$ cat src/rtl/syscall_unit.sv
// Syscall service unit: decodes SPIM-style syscalls retired by writeback and drives
// console int/char handshakes, walking data memory word by word for print_string.
module syscall_unit #(
    parameter int MAX_STR_LEN = 256,
    parameter int ADDR_W      = 32
) (
    input  logic              clk,
    input  logic              rst_n,
    input  logic              syscall_in,
    input  logic [31:0]       v0,
    input  logic [31:0]       a0,
    output logic              stall_req,
    output logic              mem_rd_en,
    output logic [ADDR_W-1:0] mem_rd_addr,
    input  logic [31:0]       mem_rd_data,
    output logic              char_valid,
    output logic [7:0]        char_data,
    input  logic              char_ready,
    output logic              int_valid,
    output logic [31:0]       int_data,
    input  logic              int_ready,
    output logic              halt,
    output logic              err_pulse
);

    localparam int CNT_W = $clog2(MAX_STR_LEN + 1);

    localparam logic [31:0] CODE_PRINT_INT  = 32'd1;
    localparam logic [31:0] CODE_PRINT_STR  = 32'd4;
    localparam logic [31:0] CODE_EXIT       = 32'd10;
    localparam logic [31:0] CODE_PRINT_CHAR = 32'd11;

    typedef enum logic [2:0] {
        S_IDLE     = 3'd0,
        S_INT_OUT  = 3'd1,
        S_CHAR_OUT = 3'd2,
        S_STR_REQ  = 3'd3,
        S_STR_WAIT = 3'd4,
        S_STR_EMIT = 3'd5,
        S_HALTED   = 3'd6
    } state_t;

    state_t              r_state;
    state_t              w_next_state;
    logic [ADDR_W-1:0]   r_ptr;
    logic [ADDR_W-1:0]   w_ptr_nxt;
    logic [ADDR_W-1:0]   w_ptr_inc;
    logic [CNT_W-1:0]    r_count;
    logic [CNT_W-1:0]    w_count_nxt;
    logic [31:0]         r_buf;
    logic [31:0]         w_buf_nxt;
    logic [31:0]         w_emit_word;
    logic [7:0]          w_emit_byte;
    logic                w_code_ok;

    logic                r_stall;
    logic                r_mem_rd_en;
    logic [ADDR_W-1:0]   r_mem_rd_addr;
    logic                r_char_valid;
    logic [7:0]          r_char_data;
    logic                r_int_valid;
    logic [31:0]         r_int_data;
    logic                r_halt;
    logic                r_err;

    logic                w_stall_nxt;
    logic                w_mem_rd_en_nxt;
    logic [ADDR_W-1:0]   w_mem_rd_addr_nxt;
    logic                w_char_valid_nxt;
    logic [7:0]          w_char_data_nxt;
    logic                w_int_valid_nxt;
    logic [31:0]         w_int_data_nxt;
    logic                w_halt_nxt;
    logic                w_err_nxt;

    // Little-endian byte lane select within a fetched word.
    function automatic logic [7:0] sel_byte(input logic [31:0] word, input logic [1:0] idx);
        logic [7:0] b;
        case (idx)
            2'd0:    b = word[7:0];
            2'd1:    b = word[15:8];
            2'd2:    b = word[23:16];
            2'd3:    b = word[31:24];
            default: b = 8'h00;
        endcase
        return b;
    endfunction

    assign w_ptr_inc = r_ptr + ADDR_W'(1);
    assign w_code_ok = (v0 == CODE_PRINT_INT) || (v0 == CODE_PRINT_STR) ||
                       (v0 == CODE_EXIT)      || (v0 == CODE_PRINT_CHAR);

    // State register.
    always_ff @(posedge clk or negedge rst_n) begin
        if (!rst_n) begin
            r_state <= S_IDLE;
        end else begin
            r_state <= w_next_state;
        end
    end

    // Next-state decode.
    always_comb begin
        w_next_state = r_state;
        case (r_state)
            S_IDLE: begin
                if (syscall_in) begin
                    case (v0)
                        CODE_PRINT_INT:  w_next_state = S_INT_OUT;
                        CODE_PRINT_CHAR: w_next_state = S_CHAR_OUT;
                        CODE_PRINT_STR:  w_next_state = S_STR_REQ;
                        CODE_EXIT:       w_next_state = S_HALTED;
                        default:         w_next_state = S_IDLE;
                    endcase
                end else begin
                    w_next_state = S_IDLE;
                end
            end
            S_INT_OUT: begin
                if (int_ready) w_next_state = S_IDLE;
                else           w_next_state = S_INT_OUT;
            end
            S_CHAR_OUT: begin
                if (char_ready) w_next_state = S_IDLE;
                else            w_next_state = S_CHAR_OUT;
            end
            S_STR_REQ:  w_next_state = S_STR_WAIT;
            S_STR_WAIT: w_next_state = S_STR_EMIT;
            S_STR_EMIT: begin
                // char_valid low here means the current byte was a terminator or the cap was hit
                if (!r_char_valid) begin
                    w_next_state = S_IDLE;
                end else if (char_ready) begin
                    w_next_state = (w_ptr_inc[1:0] == 2'b00) ? S_STR_REQ : S_STR_EMIT;
                end else begin
                    w_next_state = S_STR_EMIT;
                end
            end
            S_HALTED: w_next_state = S_HALTED;
            default:  w_next_state = S_IDLE;
        endcase
    end

    // Output and datapath lookahead: next values for every registered output.
    always_comb begin
        w_ptr_nxt         = r_ptr;
        w_count_nxt       = r_count;
        w_buf_nxt         = r_buf;
        w_emit_word       = r_buf;
        w_int_data_nxt    = r_int_data;
        w_char_data_nxt   = r_char_data;
        w_mem_rd_addr_nxt = r_mem_rd_addr;
        w_char_valid_nxt  = 1'b0;
        case (r_state)
            S_IDLE: begin
                if (syscall_in) begin
                    w_ptr_nxt       = a0[ADDR_W-1:0];
                    w_count_nxt     = '0;
                    w_int_data_nxt  = a0;
                    w_char_data_nxt = a0[7:0];
                end else begin
                    w_ptr_nxt = r_ptr;
                end
            end
            S_STR_WAIT: begin
                w_buf_nxt   = mem_rd_data;
                w_emit_word = mem_rd_data;
            end
            S_STR_EMIT: begin
                if (r_char_valid && char_ready) begin
                    w_ptr_nxt   = w_ptr_inc;
                    w_count_nxt = r_count + CNT_W'(1);
                end else begin
                    w_ptr_nxt = r_ptr;
                end
            end
            default: w_ptr_nxt = r_ptr;
        endcase

        w_emit_byte = sel_byte(w_emit_word, w_ptr_nxt[1:0]);
        case (w_next_state)
            S_CHAR_OUT: w_char_valid_nxt = 1'b1;
            S_STR_EMIT: begin
                w_char_valid_nxt = (w_emit_byte != 8'h00) && (w_count_nxt != CNT_W'(MAX_STR_LEN));
                if (w_char_valid_nxt) w_char_data_nxt = w_emit_byte;
                else                  w_char_data_nxt = r_char_data;
            end
            S_STR_REQ:  w_mem_rd_addr_nxt = {w_ptr_nxt[ADDR_W-1:2], 2'b00};
            default:    w_char_valid_nxt = 1'b0;
        endcase

        w_mem_rd_en_nxt = (w_next_state == S_STR_REQ);
        w_int_valid_nxt = (w_next_state == S_INT_OUT);
        w_halt_nxt      = (w_next_state == S_HALTED);
        w_stall_nxt     = (w_next_state != S_IDLE) && (w_next_state != S_HALTED);
        // r_stall mirrors "busy"; halted syscalls are silently ignored
        w_err_nxt       = syscall_in && (r_stall || ((r_state == S_IDLE) && !w_code_ok));
    end

    // Datapath and output registers.
    always_ff @(posedge clk or negedge rst_n) begin
        if (!rst_n) begin
            r_ptr         <= '0;
            r_count       <= '0;
            r_buf         <= 32'h0;
            r_stall       <= 1'b0;
            r_mem_rd_en   <= 1'b0;
            r_mem_rd_addr <= '0;
            r_char_valid  <= 1'b0;
            r_char_data   <= 8'h00;
            r_int_valid   <= 1'b0;
            r_int_data    <= 32'h0;
            r_halt        <= 1'b0;
            r_err         <= 1'b0;
        end else begin
            r_ptr         <= w_ptr_nxt;
            r_count       <= w_count_nxt;
            r_buf         <= w_buf_nxt;
            r_stall       <= w_stall_nxt;
            r_mem_rd_en   <= w_mem_rd_en_nxt;
            r_mem_rd_addr <= w_mem_rd_addr_nxt;
            r_char_valid  <= w_char_valid_nxt;
            r_char_data   <= w_char_data_nxt;
            r_int_valid   <= w_int_valid_nxt;
            r_int_data    <= w_int_data_nxt;
            r_halt        <= w_halt_nxt;
            r_err         <= w_err_nxt;
        end
    end

    assign stall_req   = r_stall;
    assign mem_rd_en   = r_mem_rd_en;
    assign mem_rd_addr = r_mem_rd_addr;
    assign char_valid  = r_char_valid;
    assign char_data   = r_char_data;
    assign int_valid   = r_int_valid;
    assign int_data    = r_int_data;
    assign halt        = r_halt;
    assign err_pulse   = r_err;

endmodule

$ cat config.mk
export PLATFORM = ihp-sg13g2
export DESIGN_NAME = syscall_unit
export DESIGN_NICKNAME = d
export VERILOG_FILES = /design/src/rtl/syscall_unit.sv
export SDC_FILE = /design/constraint.sdc
export NUM_CORES = 1
export LEC_CHECK = 0
export CAP_MARGIN = 5
export CORE_MARGIN = 22
export CORE_UTILIZATION = 62
export CTS_CLUSTER_DIAMETER = 50
export DETAILED_ROUTE_END_ITERATION = 6
export DONT_BUFFER_PORTS = 1
export PLACE_DENSITY = 0.8
export SLEW_MARGIN = 40
export SYNTH_ARGS = -nofsm -noshare
export SYNTH_HDL_FRONTEND = slang
export SYNTH_SLANG_ARGS = --single-unit
$ cat constraint.sdc
create_clock -name clk -period 2.2 [get_ports clk]
set_input_delay 0.22 -clock clk [delete_from_list [all_inputs] [get_ports clk]]
set_output_delay 0.22 -clock clk [all_outputs]
set_load 0.005 [all_outputs]
==> impl_metrics.yaml, run 1 <==
status:
  status: "finished with violations"
  violations: "negative hold slack, max-fanout violations"
finish:
  fill_cells: 810
  final_cell_count_no_fill: 856
  stdcell_area_mm2: 0.0159
  area_delta_synth_final_pct: 18.0
  n_antenna_cell: 0
  finalNetCount: 951
  drive_gt1_frac: 0.0829
yosys:
  ys.warnings.count: 1
  synth-xor-area-share: 0.00324
  synth_comb_area_leader: "simple AND/OR/NAND/NOR gates"
  synthFlopType: "dfrbpq_1"
  synth-compound-area-share: 0.111
  synth.avg_cell_area_um2: 18.3
  synthSimpleGateAreaFrac: 0.192
  synth.ff_latch_count: 152
  synth_area_mm2: 0.0135
  muxShareOfSynthArea: 0.0931
  synth-seq-area-share: 0.554
  syn_inst: 735
  synth_cell_types: 36
clock_tree:
  cts_tree: "built"
  cts_buffers: 49
  cts.sinks: 152
  cts_root_buf: "buf_8"
  path_clk_slew_ns: 0.03
  clock_path_buffers: 3
  htreeDepth: 5
  clkLatencyLatePin_ns: 0.37
global_routing:
  grt.overflow.total: 0
  grt_pass1_vias: 6082
  grt_use_metal4: 0.00135
  grtUsagemetal2: 0.284
  grtUsageTotal: 0.111
  grt_start_max_net_pins: 153
  grt_pass1_wl_mm: 46.0
  busiest_layer: "Metal2"
  antenna_found_initial: 0
  globalRoutemetal3Util: 0.171
placement:
  dp_hpwl_mm: 21.7
  finalWeightedCongestion: 0.539
  place_ws_ns: 0.145
  portBuffers: 0
  dp_cells: 742
  placed_cell_area_mm2: 0.0134
worst_setup_path:
  required_ns: 2.44
  crit_chain: "nand2b_2, nand2b_1, buf_2, buf_2, mux2_1, o21ai_1, nand4_1, buf_2, nor4_2, buf_1, nand4_1, nand4_1"
  path_class: "reg -> reg"
  cp-start-kind: "flip-flop"
  endpoint_kind: "flip-flop"
  critPathArrivalTime_ns: 2.35
  cp_max_fo: 8
  cpMaxStageDelayCell: "dfrbpq_1"
  critPathMaxStageDelay_ns: 0.22
  r2r_cells: 12
routing:
  drtAntennaViolNets: 0
  drt-pass1-iter-count: 5
  vias_per_cell: 7.41
  dr.first_iter.drc_count: 577
  routed_wl_mm: 31.3
  dr_total_vias: 6343
  wl_per_cell_um: 36.5
  drc: 0
sta:
  rsz0062_at_grt: "no"
  post-route-period-util: 0.959
  finalSetupViolCount: 0
  holdWs_ns: -0.0218
  max_slew_margin: 0.787
  finalClockSkew_ns: 0.0110
  drv_fanout: 2
  worst_pin_slew_ns: 0.534
  slew_violations: 0
  max_freq_mhz: 474
  final.min_clock_period_ns: 2.11
  tns_ns: 0
  setup_slack_ns: 0.0901
  finalHoldViolations: 4
floorplan:
  coreArea_mm2: 0.0211
  die_y_um: 191
  io_pins: 179
  die_x_um: 191
  rows: 38
  die-area_mm2: 0.0366
  initial_core_util: 0.638
  taps: 0
worst_hold_path:
  worstHoldPathType: "in -> async"
power_and_ir_drop:
  ir_drop_mv: 5.73
  power_leakage_nw: 463
  p_per_area_mw_per_mm2: 590
job:
  cap_violations: 0
-- what timing repair did --
action | CTS | global route
endpoints found under the hold margin | 55 | 9
hold buffers | 46 | 9
endpoints found under the setup margin | 0 | 17
setup buffers | 0 | 2
gates resized for setup | 0 | 3
-- critical path: cells and delay by family (launching register included) --
kind | cells | cell delay (ns)
AO/OA/AOI/OAI | 1 | 0.06
buffers and inverters | 4 | 0.65
AND/OR/NAND/NOR | 6 | 0.91
flip-flops | 1 | 0.22
multiplexers | 1 | 0.16
-- cell usage in the layout (no fill, tap or decap), types with 10 or more instances in the layout --
cell and n:
a21o_1 21, a21oi_1 22, a221oi_1 13, and2_1 18
buf_1 46, buf_16 16, buf_8 33, dfrbpq_1 152
dlygate4sd3_1 55, inv_1 42, mux2_1 69, nand2_1 83
nand2b_1 10, nand3_1 45, nand4_1 24, nor2_1 37
nor3_1 12, nor4_1 10, o21ai_1 80
-- where the power goes --
part | internal (W) | switching (W)
clock | 0.00217 | 0.000979
sequential | 0.00466 | 0.000319
combinational | 0.000536 | 0.000694
-- flip-flops by register name (all words and copies together) (netlist names) --
register / flops
stall_req: 1
halt: 1
int_data: 32
char_data: 8
err_pulse: 1
r_state: 3
mem_rd_addr: 30
r_count: 9
char_valid: 1
int_valid: 1
r_buf: 32
r_ptr: 32
mem_rd_en: 1
-- per-stage QoR --
step / util / power, W / hold slack (ns)
floorplan: - / 0.00573 / 0.268
global placement: 0.635 / 0.00600 / 0.279
detailed placement: 0.635 / 0.00608 / 0.292
CTS: 0.744 / 0.00925 / 0.000366
global route: 0.752 / 0.00964 / -0.00192
finish: 0.752 / 0.00936 / -0.0218
-- cells in the mapped netlist, types with 7 or more instances --
library cell / number / area share
a21o_1: 21 / 0.020
a21oi_1: 23 / 0.016
a221oi_1: 13 / 0.014
a22oi_1: 9 / 0.0073
and2_1: 18 / 0.012
and3_1: 7 / 0.0066
buf_1: 24 / 0.013
buf_2: 12 / 0.0081
dfrbpq_1: 152 / 0.55
inv_1: 34 / 0.014
mux2_1: 69 / 0.093
nand2_1: 84 / 0.045
nand2b_1: 10 / 0.0067
nand3_1: 45 / 0.030
nand4_1: 24 / 0.019
nor2_1: 37 / 0.020
nor3_1: 12 / 0.0081
nor4_1: 10 / 0.0081
o21ai_1: 80 / 0.054
or2_1: 7 / 0.0047
-- kinds of logic after synthesis --
family                 after synthesis
multiplexers                        69
buffers and inverters               80
AO/OA/AOI/OAI                      146
AND/OR/NAND/NOR                    284
flip-flops                         152
XOR/XNOR                             3
other                                1
-- area by class of cell --
class                           instances  area [µm²]  area share
Clock buffer                           49        1500      0.0948
Clock inverter                          8        43.5     0.00274
Inverter                               35         192      0.0121
Multi-Input combinational cell        502        5370       0.339
Sequential cell                       152        7450       0.469
Tie cell                                2        14.5    0.000915
Timing Repair Buffer                  108        1300      0.0816
-- worst paths after layout --
kind,start,end,slack (ns)
hold / removal,rst_n,mem_rd_addr[26],-0.02
setup / recovery,r_state[1],char_data[6],0.09
setup reg to reg,r_state[1],char_data[6],0.09
hold reg to reg,r_buf[26],r_buf[26],0.30
max in group asynchronous,rst_n,r_ptr[18],1.35
min in group clk,mem_rd_data[3],r_buf[3],0.02
-- metal layers --
layer   vias to the layer above  routed length [µm]
Metal1                     2961                   -
Metal2                     3087               16400
Metal3                      289               13300
Metal4                        6                1600
Metal5                        -                  10
Power figures use the tool's default switching activity.
==> inputs of run 2 (changes only) <==
--- a/config.mk
+++ b/config.mk
@@ -5,12 +5,12 @@
 export SDC_FILE = /design/constraint.sdc
 export NUM_CORES = 1
 export LEC_CHECK = 0
+export BUFFER_PORTS_ARGS = -buffer_cell sg13g2_buf_2
 export CAP_MARGIN = 5
 export CORE_MARGIN = 22
-export CORE_UTILIZATION = 62
+export CORE_UTILIZATION = 55
 export CTS_CLUSTER_DIAMETER = 50
 export DETAILED_ROUTE_END_ITERATION = 6
-export DONT_BUFFER_PORTS = 1
 export PLACE_DENSITY = 0.8
 export SLEW_MARGIN = 40
 export SYNTH_ARGS = -nofsm -noshare
==> run 2 against run 1 <==
The run ends with max-fanout violations unresolved. First-iteration DRC count decreased by 34%. Maximum frequency rose by 1.6%. Count of clock-buffer cells in the layout unchanged. Worst setup slack better by 0.032 ns. Utilization decreased by 5.7 points. Non-clock buffer count is 148 higher. Critical path type unchanged.
==> impl_metrics.yaml, run 2 (same netlist as run 1, synthesis figures left out) <==
status:
  status: "finished with violations"
  violations: "max-fanout violations"
floorplan:
  die-area_mm2: 0.0402
  die_y_um: 200
  taps: 0
  initial_core_util: 0.556
  io_pins: 179
  rows: 41
  die_x_um: 200
  coreArea_mm2: 0.0242
power_and_ir_drop:
  clkPwrFrac: 0.328
  p_comb_frac: 0.154
  p_int_w: 0.00749
  p_per_area_mw_per_mm2: 564
  switchingPower_w: 0.00198
  swShare: 0.209
  seqPwrFrac: 0.518
  ir_drop_mv: 33.0
  power_leakage_nw: 591
worst_setup_path:
  critPathArrivalTime_ns: 2.32
  endpoint_kind: "flip-flop"
  path_class: "reg -> reg"
  cp_max_fo: 8
  cp-start-kind: "flip-flop"
  required_ns: 2.44
finish:
  finalNetCount: 1099
  stdcell_area_mm2: 0.0168
  n_antenna_cell: 0
  area_delta_synth_final_pct: 24.9
  fill_cells: 1102
  drive_gt1_frac: 0.248
  multi_input_area_mm2: 0.00537
  layout_commonest_cell: "buf_2"
  register_area_mm2: 0.00745
  final_cell_mix: "182 x buf_2, 152 x dfrbpq_1, 84 x nand2_1"
clock_tree:
  htreeDepth: 5
  cts_root_buf: "buf_8"
  hold_buffers: 0
  clock_path_buffers: 3
  cts_tree: "built"
  cts_buffers: 49
  cts.sinks: 152
  clkLatencyLatePin_ns: 0.37
  path_clk_slew_ns: 0.03
global_routing:
  grtUsageTotal: 0.0993
  grt_pass1_wl_mm: 45.1
  grt_pass1_vias: 6426
  grt.overflow.total: 0
  grt_start_max_net_pins: 17
  antenna_found_initial: 0
placement:
  portBuffers: 176
  placed_cell_area_mm2: 0.0152
  finalWeightedCongestion: 0.545
  dp_hpwl_mm: 23.3
job:
  cap_violations: 0
routing:
  drc: 0
  drt-pass1-iter-count: 5
  dr.first_iter.drc_count: 381
  wl_per_cell_um: 29.9
  dr_total_vias: 6405
  drtAntennaViolNets: 0
  vias_per_cell: 6.38
  routed_wl_mm: 30.0
sta:
  max_slew_margin: 0.809
  tns_ns: 0
  finalSetupViolCount: 0
  worst_pin_slew_ns: 0.478
  post-route-period-util: 0.944
  drv_fanout: 1
  finalClockSkew_ns: 0.00481
  finalHoldViolations: 0
  max_freq_mhz: 481
  slew_violations: 0
  final.min_clock_period_ns: 2.08
worst_hold_path:
  worstHoldPathType: "in -> reg"
## run 2: cell type report
cell class | instances | share of cell area
sequential | 152 | 0.443
multi-input combinational | 502 | 0.320
timing repair buffer | 256 | 0.133
clock buffer | 49 | 0.0895
inverter | 35 | 0.0114
clock inverter | 8 | 0.00259
tie | 2 | 0.000864
## run 2: per-layer routing
layer	track usage	vias up	wire [µm]
Metal1	-	3251	-
Metal2	0.255	2953	15700
Metal3	0.153	201	13000
Metal4	0.00203	0	1280
Metal5	0	-	0
## run 2: worst paths after layout
path / from / endpoint / slack, ns / cells past startpoint
max: r_state[0] / char_data[5] / 0.12 / 10
min reg2reg: mem_rd_addr[30] / mem_rd_addr[30] / 0.28 / 2
max reg2reg: r_state[0] / char_data[5] / 0.12 / 10
max in group asynchronous: rst_n / int_data[29] / 1.38 / 4
min: mem_rd_data[25] / r_buf[25] / 0.04 / 3
min in group asynchronous: rst_n / mem_rd_addr[19] / 0.27 / 2
## run 2: critical path: stages (launching register included)
cell and delay, ns:
dfrbpq_1 0.24, nand3b_1 0.20, buf_1 0.21, o21ai_1 0.23
nand3_1 0.20, a221oi_1 0.21, nand3_1 0.18, buf_1 0.17
and3_1 0.14, a221oi_1 0.11, nand2_1 0.07
## run 2: what timing repair did
item,CTS,global route
gates resized for setup,0,3
endpoints found under the hold margin,0,0
endpoints found under the setup margin,0,5
setup buffers,0,5
## run 2: stage by stage
stage	worst slack, ns	total power, W	hold slack [ns]	cells	utilization
6_report	0.123	0.00948	0.0353	1004	0.695
3_5_place_dp	0.147	0.00634	0.280	942	0.629
5_1_grt	-0.0305	0.00983	0.0138	1004	0.695
3_3_place_gp	0.222	0.00630	0.273	942	0.629
4_1_cts	0.132	0.00946	0.0132	999	0.693
2_1_floorplan	0.444	0.00573	0.268	736	-
## run 2: power groups by stage
stage | clock (W) | combinational [W] | sequential, W
4_1_cts | 0.00312 | 0.00143 | 0.00491
2_1_floorplan | 0 | 0.000871 | 0.00486
3_5_place_dp | 0 | 0.00141 | 0.00493
3_3_place_gp | 0 | 0.00137 | 0.00492
6_report | 0.00311 | 0.00146 | 0.00491
5_1_grt | 0.00325 | 0.00161 | 0.00496
==> inputs of run 3 (changes only) <==
--- a/config.mk
+++ b/config.mk
@@ -7,11 +7,13 @@
 export LEC_CHECK = 0
 export BUFFER_PORTS_ARGS = -buffer_cell sg13g2_buf_2
 export CAP_MARGIN = 5
+export CELL_PAD_IN_SITES_DETAIL_PLACEMENT = 2
+export CELL_PAD_IN_SITES_GLOBAL_PLACEMENT = 2
 export CORE_MARGIN = 22
-export CORE_UTILIZATION = 55
+export CORE_UTILIZATION = 37
 export CTS_CLUSTER_DIAMETER = 50
 export DETAILED_ROUTE_END_ITERATION = 6
-export PLACE_DENSITY = 0.8
+export PLACE_DENSITY_LB_ADDON = 0.15
 export SLEW_MARGIN = 40
 export SYNTH_ARGS = -nofsm -noshare
 export SYNTH_HDL_FRONTEND = slang
==> run 3 against run 2 <==
The flow still finishes with violations (max-fanout violations). Sequential power barely moved. Clock power barely moved. Via count rose by 0.44%. Sequential share of layout area rose by 0.091 points. Global-route usage fell by 1.4 points. Register-to-register slack improved by 0.03 ns. Cell area fell by 0.21%. Critical path type unchanged. Critical endpoint is now char_data[6].
==> impl_metrics.yaml, run 3 (same netlist as run 1, synthesis figures left out) <==
finish:
  n_antenna_cell: 0
  finalNetCount: 1099
  fill_cells: 2278
  drive_gt1_frac: 0.247
  layout_commonest_cell: "buf_2"
  post-route-util: 0.466
  area_delta_synth_final_pct: 24.7
  final_cell_mix: "184 x buf_2, 152 x dfrbpq_1, 84 x nand2_1"
global_routing:
  grt_pass1_vias: 7076
  antenna_found_initial: 0
  grt_start_max_net_pins: 17
  grtUsageTotal: 0.0852
  grt.overflow.total: 0
  grt_pass1_wl_mm: 53.3
placement:
  portBuffers: 176
  finalWeightedCongestion: 0.537
  dp_hpwl_mm: 28.2
worst_setup_path:
  required_ns: 2.44
  reg2reg_setup_slack_ns: 0.15
  r2r_start: "r_state[0]"
  endpoint_kind: "flip-flop"
  cp_max_fo: 8
  crit_start: "r_state[0]"
  crit_path_end: "char_data[6]"
  cp-start-kind: "flip-flop"
  path_class: "reg -> reg"
  critPathArrivalTime_ns: 2.29
  r2r_cells: 10
  r2r_end: "char_data[6]"
clock_tree:
  cts_tree: "built"
  htreeDepth: 5
  cts_buffers: 49
  cts_root_buf: "buf_8"
  cts.sinks: 152
  clkLatencyLatePin_ns: 0.37
  path_clk_slew_ns: 0.03
  clock_path_buffers: 3
sta:
  worst_pin_slew_ns: 0.462
  drv_fanout: 1
  post-route-period-util: 0.931
  finalClockSkew_ns: 0.0133
  tns_ns: 0
  finalHoldViolations: 0
  rsz0062_at_grt: "no"
  finalSetupViolCount: 0
  slew_violations: 0
  holdWs_ns: 0.0335
  max_freq_mhz: 488
  final.min_clock_period_ns: 2.05
  max_slew_margin: 0.816
floorplan:
  rows: 50
  die_y_um: 235
  die-area_mm2: 0.0551
  die_x_um: 235
  io_pins: 179
  initial_core_util: 0.374
  taps: 0
  coreArea_mm2: 0.0360
power_and_ir_drop:
  seqPwrFrac: 0.516
  swShare: 0.216
  clkPwrFrac: 0.330
  p_int_w: 0.00746
  p_total_w: 0.00953
  p_per_area_mw_per_mm2: 568
  ir_drop_mv: 5.62
  power_leakage_nw: 1290
  switchingPower_w: 0.00206
  p_comb_frac: 0.154
worst_hold_path:
  hold-path-cell-count: 3
  hold_path.startpoint: "mem_rd_data[28]"
  worstHoldPathType: "in -> reg"
routing:
  routed_wl_mm: 35.6
  dr_wl_metal4_um: 507
  vias_per_cell: 6.41
  wl_metal3_mm: 14.8
  wl_metal2_mm: 20.3
  dr.first_iter.drc_count: 259
  drc: 0
  dr_total_vias: 6433
  drt-pass1-iter-count: 4
  drtAntennaViolNets: 0
  wl_per_cell_um: 35.5
status:
  status: "finished with violations"
  violations: "max-fanout violations"
job:
  cap_violations: 0
run 3: metal layers:
metal   vias up  GRT usage  share of wire
Metal4        0          0          0.014
Metal2     3089      0.224           0.57
Metal5        -          0              0
Metal3       99      0.128           0.42
Metal1     3245          -              -
run 3: area by class of cell:
cell class	instances	area, µm²	area share
inverters	35	192	0.0115
repair buffers	256	2190	0.131
tie cells	2	14.5	0.000866
multi-input cells	502	5380	0.321
flip-flops and latches	152	7450	0.444
clock buffers	49	1500	0.0897
clock inverters	8	43.5	0.00260
run 3: timing repair:
action | CTS | global route
gates resized for setup | 0 | 4
setup buffers | 0 | 3
endpoints found under the hold margin | 0 | 0
hold buffers | 0 | 0
setup endpoints to repair | 0 | 7
run 3: per-stage QoR:
| step | instances | setup slack [ns] | cell area, µm² |
|---|---|---|---|
| 6_report | 1004 | 0.153 | 16800 |
| 5_1_grt | 1004 | 0.00177 | 16800 |
| 3_3_place_gp | 944 | 0.179 | 15200 |
| 2_1_floorplan | 736 | 0.444 | 13500 |
| 3_5_place_dp | 944 | 0.104 | 15200 |
| 4_1_cts | 1001 | 0.0934 | 16700 |
run 3: worst max-delay path, stage by stage (launching register included):
cell	delay, ns
dfrbpq_1	0.26
nand3b_1	0.18
or2_1	0.19
a221oi_1	0.16
buf_1	0.21
a21o_1	0.12
nand4_1	0.18
nor4_2	0.21
buf_2	0.18
nand4_1	0.14
nand4_1	0.09
run 3: worst min path at each step:
stage	endpoint	slack, ns
after global routing	int_data[22]	0.002
final	r_buf[28]	0.03
after detailed placement	err_pulse	0.28
after CTS	r_buf[24]	0.01
after floorplan	r_buf[24]	0.27
after global placement	mem_rd_addr[16]	0.28
run 3: power groups by stage:
| stage | Sequential (W) | Combinational (W) | Clock [W] |
|---|---|---|---|
| 2_1_floorplan | 0.00486 | 0.000871 | 0 |
| 3_5_place_dp | 0.00495 | 0.00146 | 0 |
| 3_3_place_gp | 0.00492 | 0.00142 | 0 |
| 6_report | 0.00492 | 0.00147 | 0.00314 |
| 4_1_cts | 0.00493 | 0.00148 | 0.00318 |
| 5_1_grt | 0.00497 | 0.00164 | 0.00332 |
